===== config.mk =====
export PLATFORM = asap7
export DESIGN_NAME = cfg_regbank_flat
export DESIGN_NICKNAME = d
export VERILOG_FILES = /design/src/rtl/cfg_regbank_if.sv /design/src/rtl/cfg_regbank.sv /design/src/flat_wrapper.sv
export SDC_FILE = /design/constraint.sdc
export NUM_CORES = 1
export LEC_CHECK = 0
export BUFFER_PORTS_ARGS = -buffer_cell BUFx4_ASAP7_75t_R
export CORE_AREA = 2.5 2.5 16.2 19.1
export CORNER = BC
export CTS_CLUSTER_SIZE = 16
export DETAILED_ROUTE_END_ITERATION = 6
export DIE_AREA = 0 0 18.7 21.6
export PLACE_DENSITY = 0.6
export RECOVER_POWER = 25
export SETUP_SLACK_MARGIN = 10.0
export SLEW_MARGIN = 40
export SYNTH_ARGS = -nofsm -noshare
export SYNTH_HDL_FRONTEND = slang
export SYNTH_SLANG_ARGS = --single-unit

===== constraint.sdc =====
# times in ps, capacitances in fF
create_clock -name clk_sys -period 340 [get_ports clk_sys]
set_input_delay 68 -clock clk_sys [delete_from_list [all_inputs] [get_ports clk_sys]]
set_output_delay 68 -clock clk_sys [all_outputs]
set_load 0.5 [all_outputs]

===== src/rtl/cfg_regbank_if.sv =====
// fx bus bundle between the bus bridge (master) and a register bank (slave).
interface cfg_regbank_if #(
  parameter int DW = 8
);
  logic          fx_wr;
  logic [21:0]   fx_waddr;
  logic [DW-1:0] fx_data;
  logic          fx_rd;
  logic [21:0]   fx_raddr;
  logic [DW-1:0] fx_q;

  modport master (
    output fx_wr, fx_waddr, fx_data, fx_rd, fx_raddr,
    input  fx_q
  );

  modport slave (
    input  fx_wr, fx_waddr, fx_data, fx_rd, fx_raddr,
    output fx_q
  );
endinterface


===== src/rtl/cfg_regbank.sv =====
// Configuration/status register bank on one fx device slot: control regs, sticky W1C status.
// Optional shadow/commit staging is enabled by defining CFG_REGBANK_SHADOW_EN.
module cfg_regbank #(
  parameter logic [5:0]           DEV_ID  = 6'h1,
  parameter logic [15:0]          BASE    = 16'h0080,
  parameter int                   DW      = 8,
  parameter int                   NREG    = 8,
  parameter int                   NSTAT   = 2,
  parameter logic [NREG*DW-1:0]   RST_VAL = {8'h87, 8'h86, 8'h85, 8'h84,
                                             8'h83, 8'h82, 8'h81, 8'h80}
) (
  input  logic                  clk_sys,
  input  logic                  rst,
  cfg_regbank_if.slave          fx,
  output logic [NREG*DW-1:0]    cfg_q,
  output logic [NREG-1:0]       cfg_upd,
  input  logic [NSTAT*DW-1:0]   sts_set,
  output logic [NSTAT*DW-1:0]   sts_q
);

  localparam logic [15:0] CMT_OFF = 16'(NREG + NSTAT);

  logic                  now_wr;
  logic                  now_rd;
  logic [15:0]           woff;
  logic [15:0]           roff;
  logic [NREG*DW-1:0]    active;
  logic [NREG*DW-1:0]    active_nxt;
  logic [NREG-1:0]       upd_nxt;
  logic [NSTAT*DW-1:0]   sticky;
  logic [NSTAT*DW-1:0]   sticky_nxt;
  logic [NREG*DW-1:0]    ctl_view;
  logic [DW-1:0]         rdata;

  assign now_wr = fx.fx_wr & (fx.fx_waddr[21:16] == DEV_ID);
  assign now_rd = fx.fx_rd & (fx.fx_raddr[21:16] == DEV_ID);
  // Addresses below BASE wrap to large offsets and fall into the unmapped range.
  assign woff   = fx.fx_waddr[15:0] - BASE;
  assign roff   = fx.fx_raddr[15:0] - BASE;

  assign cfg_q  = active;
  assign sts_q  = sticky;

`ifdef CFG_REGBANK_SHADOW_EN
  logic [NREG*DW-1:0] shadow;
  logic [NREG*DW-1:0] shadow_nxt;
  logic               pending;
  logic               pending_nxt;

  assign ctl_view = shadow;

  always_comb begin
    shadow_nxt  = shadow;
    pending_nxt = pending;
    active_nxt  = active;
    upd_nxt     = '0;
    for (int i = 0; i < NREG; i++) begin
      if (now_wr && woff == 16'(i)) begin
        shadow_nxt[i*DW +: DW] = fx.fx_data;
        pending_nxt            = 1'b1;
      end
    end
    if (now_wr && woff == CMT_OFF && fx.fx_data[0]) begin
      active_nxt  = shadow;
      upd_nxt     = '1;
      pending_nxt = 1'b0;
    end
  end

  always_ff @(posedge clk_sys or posedge rst) begin
    if (rst) begin
      shadow  <= RST_VAL;
      pending <= 1'b0;
    end else begin
      shadow  <= shadow_nxt;
      pending <= pending_nxt;
    end
  end
`else
  assign ctl_view = active;

  always_comb begin
    active_nxt = active;
    upd_nxt    = '0;
    for (int i = 0; i < NREG; i++) begin
      if (now_wr && woff == 16'(i)) begin
        active_nxt[i*DW +: DW] = fx.fx_data;
        upd_nxt[i]             = 1'b1;
      end
    end
  end
`endif

  // Set is OR'ed in after the clear so a same-cycle event is never lost.
  always_comb begin
    sticky_nxt = sticky;
    for (int j = 0; j < NSTAT; j++) begin
      if (now_wr && woff == 16'(NREG + j))
        sticky_nxt[j*DW +: DW] = (sticky[j*DW +: DW] & ~fx.fx_data) | sts_set[j*DW +: DW];
      else
        sticky_nxt[j*DW +: DW] = sticky[j*DW +: DW] | sts_set[j*DW +: DW];
    end
  end

  // Read mux works on current register values, so a same-cycle write is not visible.
  always_comb begin
    rdata = '0;
    if (now_rd) begin
      rdata = DW'(8'h55);
      for (int i = 0; i < NREG; i++)
        if (roff == 16'(i)) rdata = ctl_view[i*DW +: DW];
      for (int j = 0; j < NSTAT; j++)
        if (roff == 16'(NREG + j)) rdata = sticky[j*DW +: DW];
`ifdef CFG_REGBANK_SHADOW_EN
      if (roff == CMT_OFF) rdata = DW'(pending);
`endif
    end
  end

  always_ff @(posedge clk_sys or posedge rst) begin
    if (rst) begin
      active  <= RST_VAL;
      sticky  <= '0;
      cfg_upd <= '0;
      fx.fx_q <= '0;
    end else begin
      active  <= active_nxt;
      sticky  <= sticky_nxt;
      cfg_upd <= upd_nxt;
      fx.fx_q <= rdata;
    end
  end

endmodule


===== src/flat_wrapper.sv =====
// flat-port wrapper written by rule: the top's interface ports become plain ports
module cfg_regbank_flat 
#(
  parameter logic [5:0]           DEV_ID  = 6'h1,
  parameter logic [15:0]          BASE    = 16'h0080,
  parameter int                   DW      = 8,
  parameter int                   NREG    = 8,
  parameter int                   NSTAT   = 2,
  parameter logic [NREG*DW-1:0]   RST_VAL = {8'h87, 8'h86, 8'h85, 8'h84,
                                             8'h83, 8'h82, 8'h81, 8'h80}
)
  (clk_sys, rst, cfg_q, cfg_upd, sts_set, sts_q, fx_fx_wr, fx_fx_waddr, fx_fx_data, fx_fx_rd, fx_fx_raddr, fx_fx_q);
  cfg_regbank_if #(.DW(DW)) fx_i ();
  input  logic clk_sys;
  input  logic rst;
  output logic [NREG*DW-1:0] cfg_q;
  output logic [NREG-1:0] cfg_upd;
  input  logic [NSTAT*DW-1:0] sts_set;
  output logic [NSTAT*DW-1:0] sts_q;
  input wire logic [$bits(fx_i.fx_wr)-1:0] fx_fx_wr;
  input wire logic [$bits(fx_i.fx_waddr)-1:0] fx_fx_waddr;
  input wire logic [$bits(fx_i.fx_data)-1:0] fx_fx_data;
  input wire logic [$bits(fx_i.fx_rd)-1:0] fx_fx_rd;
  input wire logic [$bits(fx_i.fx_raddr)-1:0] fx_fx_raddr;
  output wire logic [$bits(fx_i.fx_q)-1:0] fx_fx_q;
  assign fx_i.fx_wr = fx_fx_wr;
  assign fx_i.fx_waddr = fx_fx_waddr;
  assign fx_i.fx_data = fx_fx_data;
  assign fx_i.fx_rd = fx_fx_rd;
  assign fx_i.fx_raddr = fx_fx_raddr;
  assign fx_fx_q = fx_i.fx_q;
  cfg_regbank #(.DEV_ID(DEV_ID), .BASE(BASE), .DW(DW), .NREG(NREG), .NSTAT(NSTAT), .RST_VAL(RST_VAL)) u_core (.clk_sys(clk_sys), .rst(rst), .fx(fx_i), .cfg_q(cfg_q), .cfg_upd(cfg_upd), .sts_set(sts_set), .sts_q(sts_q));
endmodule

Word-level counts from Yosys, hierarchy flattened
Cells that the tools add are included.
- register bits: 96
- bits of input ports: 72
- output and inout bits: 96
- logic and storage cells: 75
- add/sub/neg operators: 2
- equal/unequal tests: 20
- muxes and demuxes: 21
- bitwise gates (word level): 9
- reductions and logical operators: 12
- operators by type and width (kind ; number):
    equality test 16 x 3 -> 1 bit, second input constant ; 8
    2-to-1 mux 8 bit ; 13
    equality test 16 x 2 -> 1 bit, second input constant ; 4
    equality test 16 x 4 -> 1 bit, second input constant ; 4
    equality test 16 x 1 -> 1 bit, second input constant ; 2
    zero test 16 bit ; 2
    bitwise OR 8 bit ; 4
    subtractor 16 x 8 -> 16 bit, second input constant ; 2
    AND 8 bit ; 2
    equality test 6 x 1 -> 1 bit, second input constant ; 2
    logical AND 1 bit ; 10
    2-to-1 mux 1 bit ; 8
    NOT 8 bit ; 1
    AND 1 bit ; 2

Depth between registers and ports, before layout
Gate-level depths: netlist (run 1).
- word-level depth: 13
- depth in mapped cells: 8
- gate-level depth less buffers: 6

Worst setup path before layout (run 1)
No wires, ideal clock.
- kind: input to register
- start point: in fx_fx_waddr[9]
- end point: reg u_core.active[31], in the netlist u_core.cfg_q[31]
- setup time: 14.7 ps
- data arrival time: 244.5 ps
- data required time: 325.3 ps
- path slack: 80.9 ps
- stages: 8
- path buffers: 2
- cell sequence: OR2x2 -> OR5x1 -> OR5x1 -> OR3x1 -> BUFx3 -> BUFx3 -> NAND2x1 -> OA21x2
- word-level cells in the longest chain between the ends: 3
- RTL lines (item ; line ; text):
    start, declared ; flat_wrapper.sv:21 ; input wire logic [$bits(fx_i.fx_waddr)-1:0] fx_fx_waddr;
    subtractor 16 x 8 -> 16 bit ; cfg_regbank.sv:38 ; assign woff = fx.fx_waddr[15:0] - BASE;
    equality test 16 x 2 -> 1 bit ; cfg_regbank.sv:86 ; if (now_wr && woff == 16'(i)) begin
    logical AND 1 bit ; cfg_regbank.sv:86 ;
    end signal, assigned ; cfg_regbank.sv:127 ; active <= active_nxt;
    end, declared ; cfg_regbank.sv:27 ; logic [NREG*DW-1:0] active;
Every way passes these cells.
A chain may end at the register's enable or synchronous reset.

Final worst setup path (run 1)
- start point: in fx_fx_raddr[13]
- end point: reg, netlist name u_core.fx.fx_q[7]
- word-level cells in the longest chain between the ends: 13
- elaborated cells on any way between the ends: 22
- those cells by class: add/sub (1); eq/ne (9); mux (11); reduce/logical (1)
- RTL lines (item ; line ; text):
    start, declared ; flat_wrapper.sv:24 ; input wire logic [$bits(fx_i.fx_raddr)-1:0] fx_fx_raddr;
    subtractor 16 x 8 -> 16 bit * ; cfg_regbank.sv:39 ; assign roff = fx.fx_raddr[15:0] - BASE;
    zero test 16 bit ; cfg_regbank.sv:111 ; if (roff == 16'(i)) rdata = ctl_view[i*DW +: DW];
    2-to-1 mux 8 bit (8 in series) ; cfg_regbank.sv:111 ;
    2-to-1 mux 8 bit ; cfg_regbank.sv:113 ; if (roff == 16'(NREG + j)) rdata = sticky[j*DW +: DW];
    2-to-1 mux 8 bit * ; cfg_regbank.sv:113 ;
    2-to-1 mux 8 bit * ; cfg_regbank.sv:108 ; if (now_rd) begin
    named net u_core.rdata[7] ; cfg_regbank.sv:33 ; logic [DW-1:0] rdata;
The timed path passes the listed nets; every way through them passes the cells marked *.

==> metrics.md, run 1 <==
| Metric | Value |
|---|---|
| Sequential share of power | 0.457 |
| PortBufs | 167 |
| TritonCTS Buffers | 9 |
| CP startpoint | fx_fx_raddr[13] |
| Multi-input logic area | 32.5 sq um |
| Die ar. | 404 sq um |
| Die height | 21.6 um |
| Die X-Extent | 18.7 um |
| WP data arrival | 282 ps |
| Top cells by area, synth | DFFASRHQNx1 (47%), OA21x2 (9.9%), INVx1 (6.8%), AO21x1 (6.4%), NAND2x1 (6.2%) |
| Critical Path Start Type | primary input |
| Ys Warns | 1 |
| H-tree depth | 3 |
| Net switching power | 203 uW |
| Fraction of layout cells with a size suffix above 1 | 0.381 |
| Reg-to-reg endpoint | u_core.fx.fx_q[5] |
| Avg Cell Area, Syn | 0.134 sq um |
| Slew @ Worst Pin | 206 ps |
| Register-to-Register Path Depth | 5 |
| Outcome | completed |
| Clock sinks | 96 |
| Number of synthesized register bits | 96 |
| Int Power | 441 uW |
| DRT iter0 DRCs | 175 |
| Pwr dens | 6320 nW/um^2 |
| Worst Skew | 4.41 ps |
| Max Slew Vio Count | 0 |
| Peak supply drop | 2450 uV |
| Max-cap violations | 0 |
| Detailed Routing Iterations Pass 1 | 4 |
| Rows | 60 |
| Number of diodes | 0 |
| Register-to-register setup slack | 183 ps |
| Power consumption | 644 uW |
| Skew-Pair Late Insertion Delay | 51 ps |
| Clk pwr share | 0.433 |
| Register area | 36.4 sq um |
| Yosys top cell by area | DFFASRHQNx1 |
| Vias in the first global route | 5915 |
| Fin. Hold Viols | 0 |
| Post-CTS setup buffer count | 0 |
| Comb pwr share | 0.111 |
| Final Cycle Share | 0.725 |
| Final Wtd Congestion | 0.586 |
| Setup TNS | 0 ps |
| Gr usage total | 0.0736 |
| Vias | 6296 |
| Core Area | 221 sq um |
| Area Overhead vs Synth | 32.9% |
| CTS Root Cell | BUFx4 |
| Total gr overflow | 0 |
| CTS tree | built |
| Initial core utilization | 0.346 |
| Max clock buf depth | 2 |
| Fin crit period | 246 ps |
| Residual DRC count | 0 |
| First-pass GRT wire length | 3620 um |
| Post-CTS sizing | 0 |
| Nets | 892 |
| CTS Hold Bufs | 0 |
| Design area | 102 sq um |
| Sw Ratio | 0.315 |
| Type of the most critical hold path | in2reg |
| Slew headroom | 0.357 |
| Via density | 6.66 |
| Max Clk Rate | 4060 MHz |
| Wire per inst | 2.66 um |
| Req. time, crit path | 375 ps |
| Largest net degree at the start of global routing | 30 |
| Mapped cell area | 76.6 sq um |
| Layout fillers | 1189 |
| Sequential share of the synthesized area | 0.475 |
| RSZ-0062 raised after global routing | false |
| Placed wire-length estimate | 2060 um |
| WL final | 2510 um |
| DRT antenna net count | 0 |
| Yosys cell types | 30 |
| Syn Inst Count | 570 |
| Final setup viols | 0 |
| P_leak | 0.0648 uW |
| Clk slew on worst S/H paths | 23 ps |
| CP endpoint kind | flop |
| # IOs | 168 |
| WS Path Type | in2reg |
| CP endpoint | u_core.fx.fx_q[7] |
| Area share of the largest cell type after synthesis | 0.475 |
| CP Max Fanout | 12 |
| Critical R2R Launch | u_core.cfg_q[13] |
| Placed Area | 99.8 sq um |
per-layer routing:
metal  vias up  track usage  routed length, um
M1        2292            -                  -
M2        3435        0.147                845
M3         448        0.151               1200
M4         121       0.0351                313
M5           0       0.0266                155
M6           0            0                  0
M7           -            0                  0
per-stage QoR:
step / cells / util / worst slack (ps) / hold slack [ps]
3_5_place_dp: 929 / 0.451 / 45.2 / 47.9
5_1_grt: 945 / 0.460 / 92.7 / 28.5
4_1_cts: 945 / 0.461 / 96.9 / 29.7
2_1_floorplan: 665 / - / 80.9 / 46.9
6_report: 945 / 0.460 / 93.5 / 30.7
3_3_place_gp: 929 / 0.451 / 47.4 / 48.1
sequential cells by signal, summed over array words and instances (netlist names):
register,count
u_core.cfg_upd,8
u_core.fx.fx_q,8
u_core.cfg_q,64
u_core.sts_q,16
cell usage in the layout (no fill, tap or decap):
cell type,Yosys,final
OA33x2,2,2
BUFx3,9,5
OAI21x1,2,2
INVx1,120,120
TIEHIx1,1,96
OA222x2,6,6
XNOR2x2,2,2
AND5x1,1,1
OR3x2,1,1
AOI211x1,1,1
BUFx12,0,2
CKINVDCx5p33,0,1
INVx4,0,1
AO221x1,11,11
NAND2x1,54,54
NOR2x1,19,19
AND2x2,5,5
OR5x1,14,14
OR2x2,19,19
AND4x1,1,1
DFFASRHQNx1,96,96
AO211x2,1,1
OA22x2,5,5
BUFx4,0,176
AO22x1,1,1
OA211x2,8,8
OAI22x1,1,1
OR4x1,10,10
OR3x1,18,18
OA21x2,74,74
AOI21x1,10,10
INVx5,0,2
AO21x1,56,56
BUFx2,21,3
CKINVDCx6p67,0,1
critical path, cell delays in order:
cell	delay, ps
BUFx4	16
OR4x1	36
OR5x1	62
OR2x2	39
OA21x2	21
OA211x2	27
AOI21x1	9
cell families (layout without fill, tap and decap cells):
logic type	after synthesis	after routing	synth area share
xor gates and xnor gates	2	2	0.00418
buffers and inverters	151	311	0.101
DFF	96	96	0.475
and+or+nand+nor	142	142	0.170
AOI/OAI and AO/OA	178	178	0.250
other	1	96	0.000571
cell usage after synthesis:
cell type / instances
OAI22x1: 1
DFFASRHQNx1: 96
AND5x1: 1
BUFx6f: 1
AO21x1: 56
BUFx3: 9
OA21x2: 74
AOI21x1: 10
AND4x1: 1
OR4x1: 10
OA33x2: 2
BUFx2: 21
AO22x1: 1
TIEHIx1: 1
AO211x2: 1
NAND2x1: 54
OR2x2: 19
OR5x1: 14
AOI211x1: 1
OA22x2: 5
AO221x1: 11
OR3x2: 1
OA222x2: 6
NOR2x1: 19
INVx1: 120
OAI21x1: 2
XNOR2x2: 2
OR3x1: 18
OA211x2: 8
AND2x2: 5
layout make-up:
class	instances	area share
clock inverter	5	0.00944
timing repair buffer	175	0.174
inverter	120	0.0515
tap	120	0.0343
sequential	96	0.357
multi-input combinational	322	0.319
tie	96	0.0412
clock buffer	11	0.0136
worst min-delay path by stage:
stage,start,endpoint,slack (ps),depth (start not counted)
2_1_floorplan,u_core.cfg_q[0],u_core.cfg_q[0],47,2
3_3_place_gp,u_core.cfg_q[8],u_core.cfg_q[8],48,2
3_5_place_dp,u_core.cfg_q[6],u_core.cfg_q[6],48,2
4_1_cts,sts_set[2],u_core.sts_q[2],30,2
5_1_grt,sts_set[4],u_core.sts_q[4],28,2
6_report,sts_set[7],u_core.sts_q[7],31,2
power groups by stage:
stage / sequential (uW) / clock [uW] / combinational, uW
after floorplan: 305 / 0 / 34.3
after global placement: 304 / 0 / 71.4
after detailed placement: 304 / 0 / 72.3
after CTS: 294 / 281 / 72.3
after global routing: 294 / 293 / 75.2
final: 294 / 279 / 71.3
Power figures use the tool's default switching activity.
==> run 2, diff against run 1 <==
- ABC_AREA: default -> 1
- CORE_AREA: 2.5 2.5 16.2 19.1 -> 2.5 2.5 16.4 19.3
- DIE_AREA: 0 0 18.7 21.6 -> 0 0 18.9 21.8
- clock period: 340 -> 220 ps (I/O delays scaled with it)
==> run 2 against run 1 <==
  * Sequential cell count unchanged
  * First-iteration DRC count down 55%
  * Via count down 3.6%
  * Non-clock buffer count up 40
  * Core utilization up 2.1 points
  * Clock-buffer cell count unchanged
  * Largest cell class is now multi-input combinational cells
==> metrics.md, run 2 <==
| Metric | Value |
|---|---|
| Dpl ws | -19.2 ps (-64.4 ps) |
| Register area | 36.4 sq um (unchanged) |
| WL final | 2280 um (-9.4%) |
| Power consumption | 1040 uW (+61%) |
| First-pass GRT wire length | 3420 um (-5.4%) |
| CP endpoint kind | flop |
| # IOs | 168 (unchanged) |
| Detailed Routing Iterations Pass 1 | 4 (unchanged) |
| Hold Slack | 6.08 ps (-24.6 ps) |
| Async S/R FF share, synth | 1.00 (unchanged) |
| Skew-Pair Late Insertion Delay | 51 ps (about the same) |
| Clk slew on worst S/H paths | 24 ps (about the same) |
| Fin crit period | 191 ps |
| Area Overhead vs Synth | 38.8% |
| Layout fillers | 1274 (+7.1%) |
| Max clock buf depth | 2 (unchanged) |
| Wire per inst | 2.20 um (-17%) |
| DRT antenna net count | 0 (unchanged) |
| CP endpoint | u_core.cfg_q[6] |
| Type of the most critical hold path | in2reg |
| Post-CTS sizing | 0 (unchanged) |
| Fraction of layout cells with a size suffix above 1 | 0.322 (-0.0590) |
| Avg Cell Area, Syn | 0.132 sq um (-2.1%) |
| Max-cap violations | 0 (unchanged) |
| Largest net degree at the start of global routing | 38 (+27%) |
| Sequential share of the synthesized area | 0.461 (-0.0143) |
| Predominant post-synthesis flop cell | DFFASRHQNx1 |
| Clock sinks | 96 (unchanged) |
| Fin worst setup slack | 28.8 ps (-64.7 ps) |
| Yosys cell types | 29 (-3.3%) |
| Register-to-register setup slack | 66 ps (-117 ps) |
| TritonCTS Buffers | 9 (unchanged) |
| CP startpoint | fx_fx_waddr[8] |
| Worst path max stage delay | 35 ps (-26 ps) |
| Pwr dens | 9440 nW/um^2 (+49%) |
| Post-CTS setup buffer count | 0 (unchanged) |
| Placed wire-length estimate | 1920 um (-6.7%) |
| RSZ-0062 raised after global routing | false |
| Vias | 6068 (-3.6%) |
| Peak supply drop | 3470 uV (+41%) |
| Register-to-Register Path Depth | 7 (+2) |
| Area share of the largest cell type after synthesis | 0.461 (-0.0143) |
| Syn Inst Count | 600 (+5.3%) |
| Die height | 21.8 um (+0.93%) |
| Design area | 110 sq um (+7.7%) |
| Top cells by area, synth | DFFASRHQNx1 (46%), AO21x1 (11%), NOR2x1 (11%), INVx1 (6.9%), NAND2x1 (3.9%) |
| Largest register FFs | 64 (unchanged) |
| Gr usage total | 0.0665 (-0.00714) |
| Critical Path Start Type | primary input |
| Slew @ Worst Pin | 149 ps (-56.5 ps) |
| WP data arrival | 226 ps (-56 ps) |
| Mapped cell area | 79.0 sq um (+3.1%) |
| Final setup viols | 0 (unchanged) |
| Via density | 5.87 (-12%) |
| WS Path Type | in2reg |
| Placed Area | 108 sq um (+8.4%) |
| Most common cell in the synthesized netlist | INVx1 |
| Core Area | 228 sq um (+2.9%) |
| Residual DRC count | 0 (unchanged) |
| PortBufs | 167 (unchanged) |
| Total gr overflow | 0 (unchanged) |
| Commonest cells post-synth | INVx1 (124), AO21x1 (98), DFFASRHQNx1 (96), NOR2x1 (96), NAND2x1 (35) |
| Req. time, crit path | 255 ps (-120 ps) |
| CTS Hold Bufs | 0 (unchanged) |
| CP max-delay cell | OR4x2 |
| Max Clk Rate | 5230 MHz |
| Final Cycle Share | 0.869 |
| Rows | 61 (+1.7%) |
| Slew headroom | 0.533 (+0.177) |
| CTS tree | built |
| Critical R2R Launch | u_core.cfg_q[0] |
| Final Wtd Congestion | 0.541 (-7.6%) |
| Crit-path cells | BUFx4 -> AND2x4 -> OR4x1 -> OR4x2 -> OR3x2 -> NOR2x2 -> AO21x2 |
| Number of diodes | 0 (unchanged) |
| Die ar. | 412 sq um (+2.0%) |
| Fin. Hold Viols | 0 (unchanged) |
| Nets | 978 (+9.6%) |
| Most common cell after layout, fill and taps aside | BUFx4 |
| Worst Skew | 4.36 ps (-0.0498 ps) |
| CP Max Fanout | 16 (+4) |
| Vias in the first global route | 5969 (+0.91%) |
| DRT iter0 DRCs | 78 (-55%) |
| Number of synthesized register bits | 96 (unchanged) |
| Die X-Extent | 18.9 um (+1.1%) |
| P_leak | 0.0767 uW (+18%) |
| Reg-to-reg endpoint | u_core.fx.fx_q[0] |
| Multi-input logic area | 36.6 sq um (+13%) |
| Most frequent cells in the layout | BUFx4 (176), INVx1 (122), AO21x1 (98) |
| Max Slew Vio Count | 0 (unchanged) |
| H-tree depth | 3 (unchanged) |
| Outcome | completed |
| Ys Warns | 1 (unchanged) |
| CTS Root Cell | BUFx4 |
| Yosys top cell by area | DFFASRHQNx1 |
| Initial core utilization | 0.347 (+0.000771) |
run 2: through the flow:
stage                     TNS [ps]   util  cells
after CTS                        0  0.483   1033
after detailed placement      -722  0.475   1017
after floorplan                  0      -    695
after global routing             0  0.482   1033
after global placement        -645  0.475   1017
final                            0  0.482   1033
run 2: worst min path at each step:
stage          cells past startpoint              from  slack (ps)                end
2_1_floorplan                      1        sts_set[0]          45    u_core.sts_q[0]
3_3_place_gp                       2  u_core.sts_q[14]          48  u_core.fx.fx_q[6]
3_5_place_dp                       2  u_core.sts_q[14]          48  u_core.fx.fx_q[6]
4_1_cts                            2               rst           5   u_core.cfg_q[44]
5_1_grt                            2        sts_set[9]           3    u_core.sts_q[9]
6_report                           2        sts_set[9]           6    u_core.sts_q[9]
run 2: critical path: cells and delay by family:
family | cells | cell delay, ps
compound gates | 1 | 24
buf+inv | 1 | 17
simple gates | 5 | 136
run 2: power by group:
part | switching (uW) | internal, uW | leakage, uW
Combinational | 67.4 | 55.0 | 0.0634
Clock | 238 | 150 | 0.00130
Sequential | 0.0495 | 524 | 0.0120
Total | 306 | 730 | 0.0767
run 2: metal layers:
layer  global-route usage  wire [um]
M7                      0          0
M6                      0          0
M5                 0.0243        111
M4                 0.0417        277
M3                  0.132       1070
M2                  0.128        816
run 2: cells by family (layout without fill, tap and decap cells):
family / Yosys count / in the layout / share of synthesized area
buf+inv: 140 / 356 / 0.0854
simple gates: 202 / 202 / 0.251
xor+xnor: 2 / 2 / 0.00406
compound gates: 159 / 159 / 0.199
flops: 96 / 96 / 0.461
other cells: 1 / 96 / 0.000554
run 2: cell type report:
type,count,area share
clock buffers,11,0.0112
clock inverters,5,0.00412
inverters,125,0.0502
multi-input cells,363,0.333
flip-flops and latches,96,0.332
well taps,122,0.0324
tie cells,96,0.0383
repair buffers,215,0.199
==> run 3, diff against run 2 <==
- BUFFER_PORTS_ARGS: -buffer_cell BUFx4_ASAP7_75t_R -> -buffer_cell BUFx2_ASAP7_75t_R
- CORE_AREA: 2.5 2.5 16.4 19.3 -> 2.5 2.5 15.5 18.2
- DIE_AREA: 0 0 18.9 21.8 -> 0 0 18 20.7
- PLACE_DENSITY: 0.6 -> 0.66
==> run 3 against run 2 <==
  * Setup slack gained 4.5 ps
  * Cell count grew 0.97%
  * Die area shrank 9.6%
  * Global-route usage grew 0.39 points
  * Clock skew shrank 0.76 ps
  * Combinational power shrank 9.8%
  * Sequential cell count is the same
  * Clock power grew 6.4%
  * Maximum frequency grew 2.4%
  * Core utilization grew 5.0 points
  * Power grew 1.3%
  * Critical endpoint is now u_core.cfg_q[8]
==> metrics.md, run 3 (synthesized netlist as in run 2, its figures left out) <==
| Metric | Value |
|---|---|
| Placed Area | 103 sq um (-4.4%) |
| Max Slew Vio Count | 0 (unchanged) |
| Most frequent cells in the layout | BUFx2 (187), INVx1 (122), AO21x1 (98) |
| Dpl ws | -14.5 ps (+4.70 ps) |
| Hold Path Stages | 2 (unchanged) |
| Fin crit period | 187 ps (-4.55 ps) |
| Reg-to-reg endpoint | u_core.fx.fx_q[0] |
| Inst Count DP | 1013 (-0.39%) |
| Type of the most critical hold path | in2reg |
| CP Max Fanout | 16 (unchanged) |
| # IOs | 168 (unchanged) |
| Design area | 106 sq um (-3.2%) |
| Slew headroom | 0.726 (+0.193) |
| Final Wtd Congestion | 0.553 (+2.2%) |
| Final Cycle Share | 0.848 (-0.0207) |
| Largest net degree at the start of global routing | 25 (-34%) |
| Critical Path Start Type | primary input |
| Most common cell after layout, fill and taps aside | BUFx2 |
| Number of diodes | 0 (unchanged) |
| Skew-Pair Late Insertion Delay | 50 ps (about the same) |
| Peak supply drop | 3050 uV (-12%) |
| H-tree depth | 3 (unchanged) |
| Residual DRC count | 0 (unchanged) |
| Placed wire-length estimate | 1860 um (-2.8%) |
| PortBufs | 167 (unchanged) |
| Cell Count, Final, Fillers Out | 1043 (+0.97%) |
| WS Path Type | in2reg |
| Core Area | 199 sq um (-12%) |
| Post-CTS sizing | 0 (unchanged) |
| Detailed Routing Iterations Pass 1 | 4 (unchanged) |
| Nets | 997 (+1.9%) |
| Initial core utilization | 0.396 (+0.0491) |
| Register-to-Register Path Depth | 7 (unchanged) |
| Max Clk Rate | 5360 MHz (+2.4%) |
| RSZ-0062 raised after global routing | false |
| Critical R2R Launch | u_core.cfg_q[0] |
| Pwr dens | 9880 nW/um^2 (+4.7%) |
| Wire per inst | 2.10 um (-4.9%) |
| Clock sinks | 96 (unchanged) |
| CP endpoint kind | flop |
| Vias | 6267 (+3.3%) |
| M2 wire length | 731 um (-10%) |
| Max-cap violations | 0 (unchanged) |
| Worst Skew | 3.61 ps (-0.757 ps) |
| WP data arrival | 222 ps (-4 ps) |
| Hold Path Sink | u_core.sts_q[14] |
| Die X-Extent | 18 um (-4.8%) |
| P_leak | 0.0676 uW (-12%) |
| DRT iter0 DRCs | 81 (+3.8%) |
| Hold path start | sts_set[14] |
| Total gr overflow | 0 (unchanged) |
| Clk slew on worst S/H paths | 22 ps (-3 ps) |
| WL final | 2190 um (-4.0%) |
| M3 wire length | 1080 um (+0.84%) |
| Final setup viols | 0 (unchanged) |
| Via density | 6.01 (+2.3%) |
| Fin. Hold Viols | 0 (unchanged) |
| Gr usage total | 0.0704 (+0.00391) |
| Vias in the first global route | 5811 (-2.6%) |
| Register-to-register setup slack | 68 ps (+2 ps) |
| Die height | 20.7 um (-5.0%) |
| CP max-delay cell | OR4x2 |
| Slew @ Worst Pin | 87.6 ps (-61.7 ps) |
| TritonCTS Buffers | 9 (unchanged) |
| First-pass GRT wire length | 3260 um (-4.8%) |
| Post-CTS setup buffer count | 0 (unchanged) |
| Rows | 57 (-6.6%) |
| CTS tree | built |
| Fraction of layout cells with a size suffix above 1 | 0.335 (+0.0131) |
| Worst path max stage delay | 35 ps (about the same) |
| Outcome | completed |
| Fin worst setup slack | 33.3 ps (+4.55 ps) |
| Area Overhead vs Synth | 34.4% |
| CTS Root Cell | BUFx4 |
| Die ar. | 373 sq um (-9.6%) |
| Layout fillers | 1155 (-9.3%) |
| Routed wl M4 | 256 um (-7.6%) |
| Req. time, crit path | 255 ps (about the same) |
| DRT antenna net count | 0 (unchanged) |
| Largest register FFs | 64 (unchanged) |
| Crit-path cells | BUFx2 -> AND2x4 -> OR4x1 -> OR4x2 -> OR3x2 -> NOR2x2 -> AO21x2 |
| Max clock buf depth | 2 (unchanged) |
## run 3: cell types whose count changed in the layout (fill, tap and decap cells not counted)
cell / previous run / this run
BUFx12: 1 / 2
BUFx2: 4 / 187
BUFx3: 35 / 37
BUFx4: 176 / 9
BUFx8: 0 / 1
INVx4: 2 / 0
## run 3: worst max-delay path by stage
stage | startpoint | to | depth (start not counted)
final | fx_fx_waddr[7] | u_core.cfg_q[8] | 7
after global routing | fx_fx_waddr[7] | u_core.cfg_q[8] | 7
after CTS | fx_fx_waddr[7] | u_core.cfg_q[8] | 7
after detailed placement | fx_fx_waddr[7] | u_core.cfg_q[8] | 7
after global placement | fx_fx_waddr[7] | u_core.cfg_q[8] | 7
after floorplan | fx_fx_waddr[8] | u_core.cfg_q[6] | 8
## run 3: where the power goes
group / leakage, uW / switching, uW / total (uW) / internal, uW
clock: 0.00151 / 224 / 414 / 189
sequential: 0.0120 / 0.0518 / 524 / 524
combinational: 0.0541 / 68.6 / 111 / 42.6
## run 3: through the flow
stage | setup TNS (ps) | hold slack (ps) | util | power [uW]
after CTS | 0 | 0.757 | 0.528 | 1050
after global placement | -317 | 48.3 | 0.519 | 648
final | 0 | 3.65 | 0.532 | 1050
after global routing | 0 | 0.436 | 0.532 | 1080
after detailed placement | -364 | 49.2 | 0.519 | 648
after floorplan | 0 | 45.3 | - | 600
## run 3: worst max-delay path: cells and delay by family
family          cells  cell delay, ps
compound gates      1              23
buf+inv             1              14
simple gates        5             134
## run 3: layer usage
layer / GRT usage / up-vias
M1: - / 2442
M2: 0.132 / 3370
M3: 0.147 / 352
M4: 0.0378 / 101
M5: 0.0275 / 2
M6: 0 / 0
M7: 0 / -
## run 3: final cells by class
class / instances / area, sq um / area share
multi-input cells: 363 / 36.6 / 0.345
flip-flops and latches: 96 / 36.4 / 0.343
repair buffers: 234 / 18.3 / 0.173
inverters: 125 / 5.51 / 0.0519
tie cells: 96 / 4.20 / 0.0395
well taps: 114 / 3.32 / 0.0313
clock buffers: 12 / 1.56 / 0.0147
clock inverters: 3 / 0.277 / 0.00261
## run 3: timing repair
item                                    CTS  global route
endpoints found under the hold margin     6            14
endpoints found under the setup margin    0             0
hold buffers                              1            14
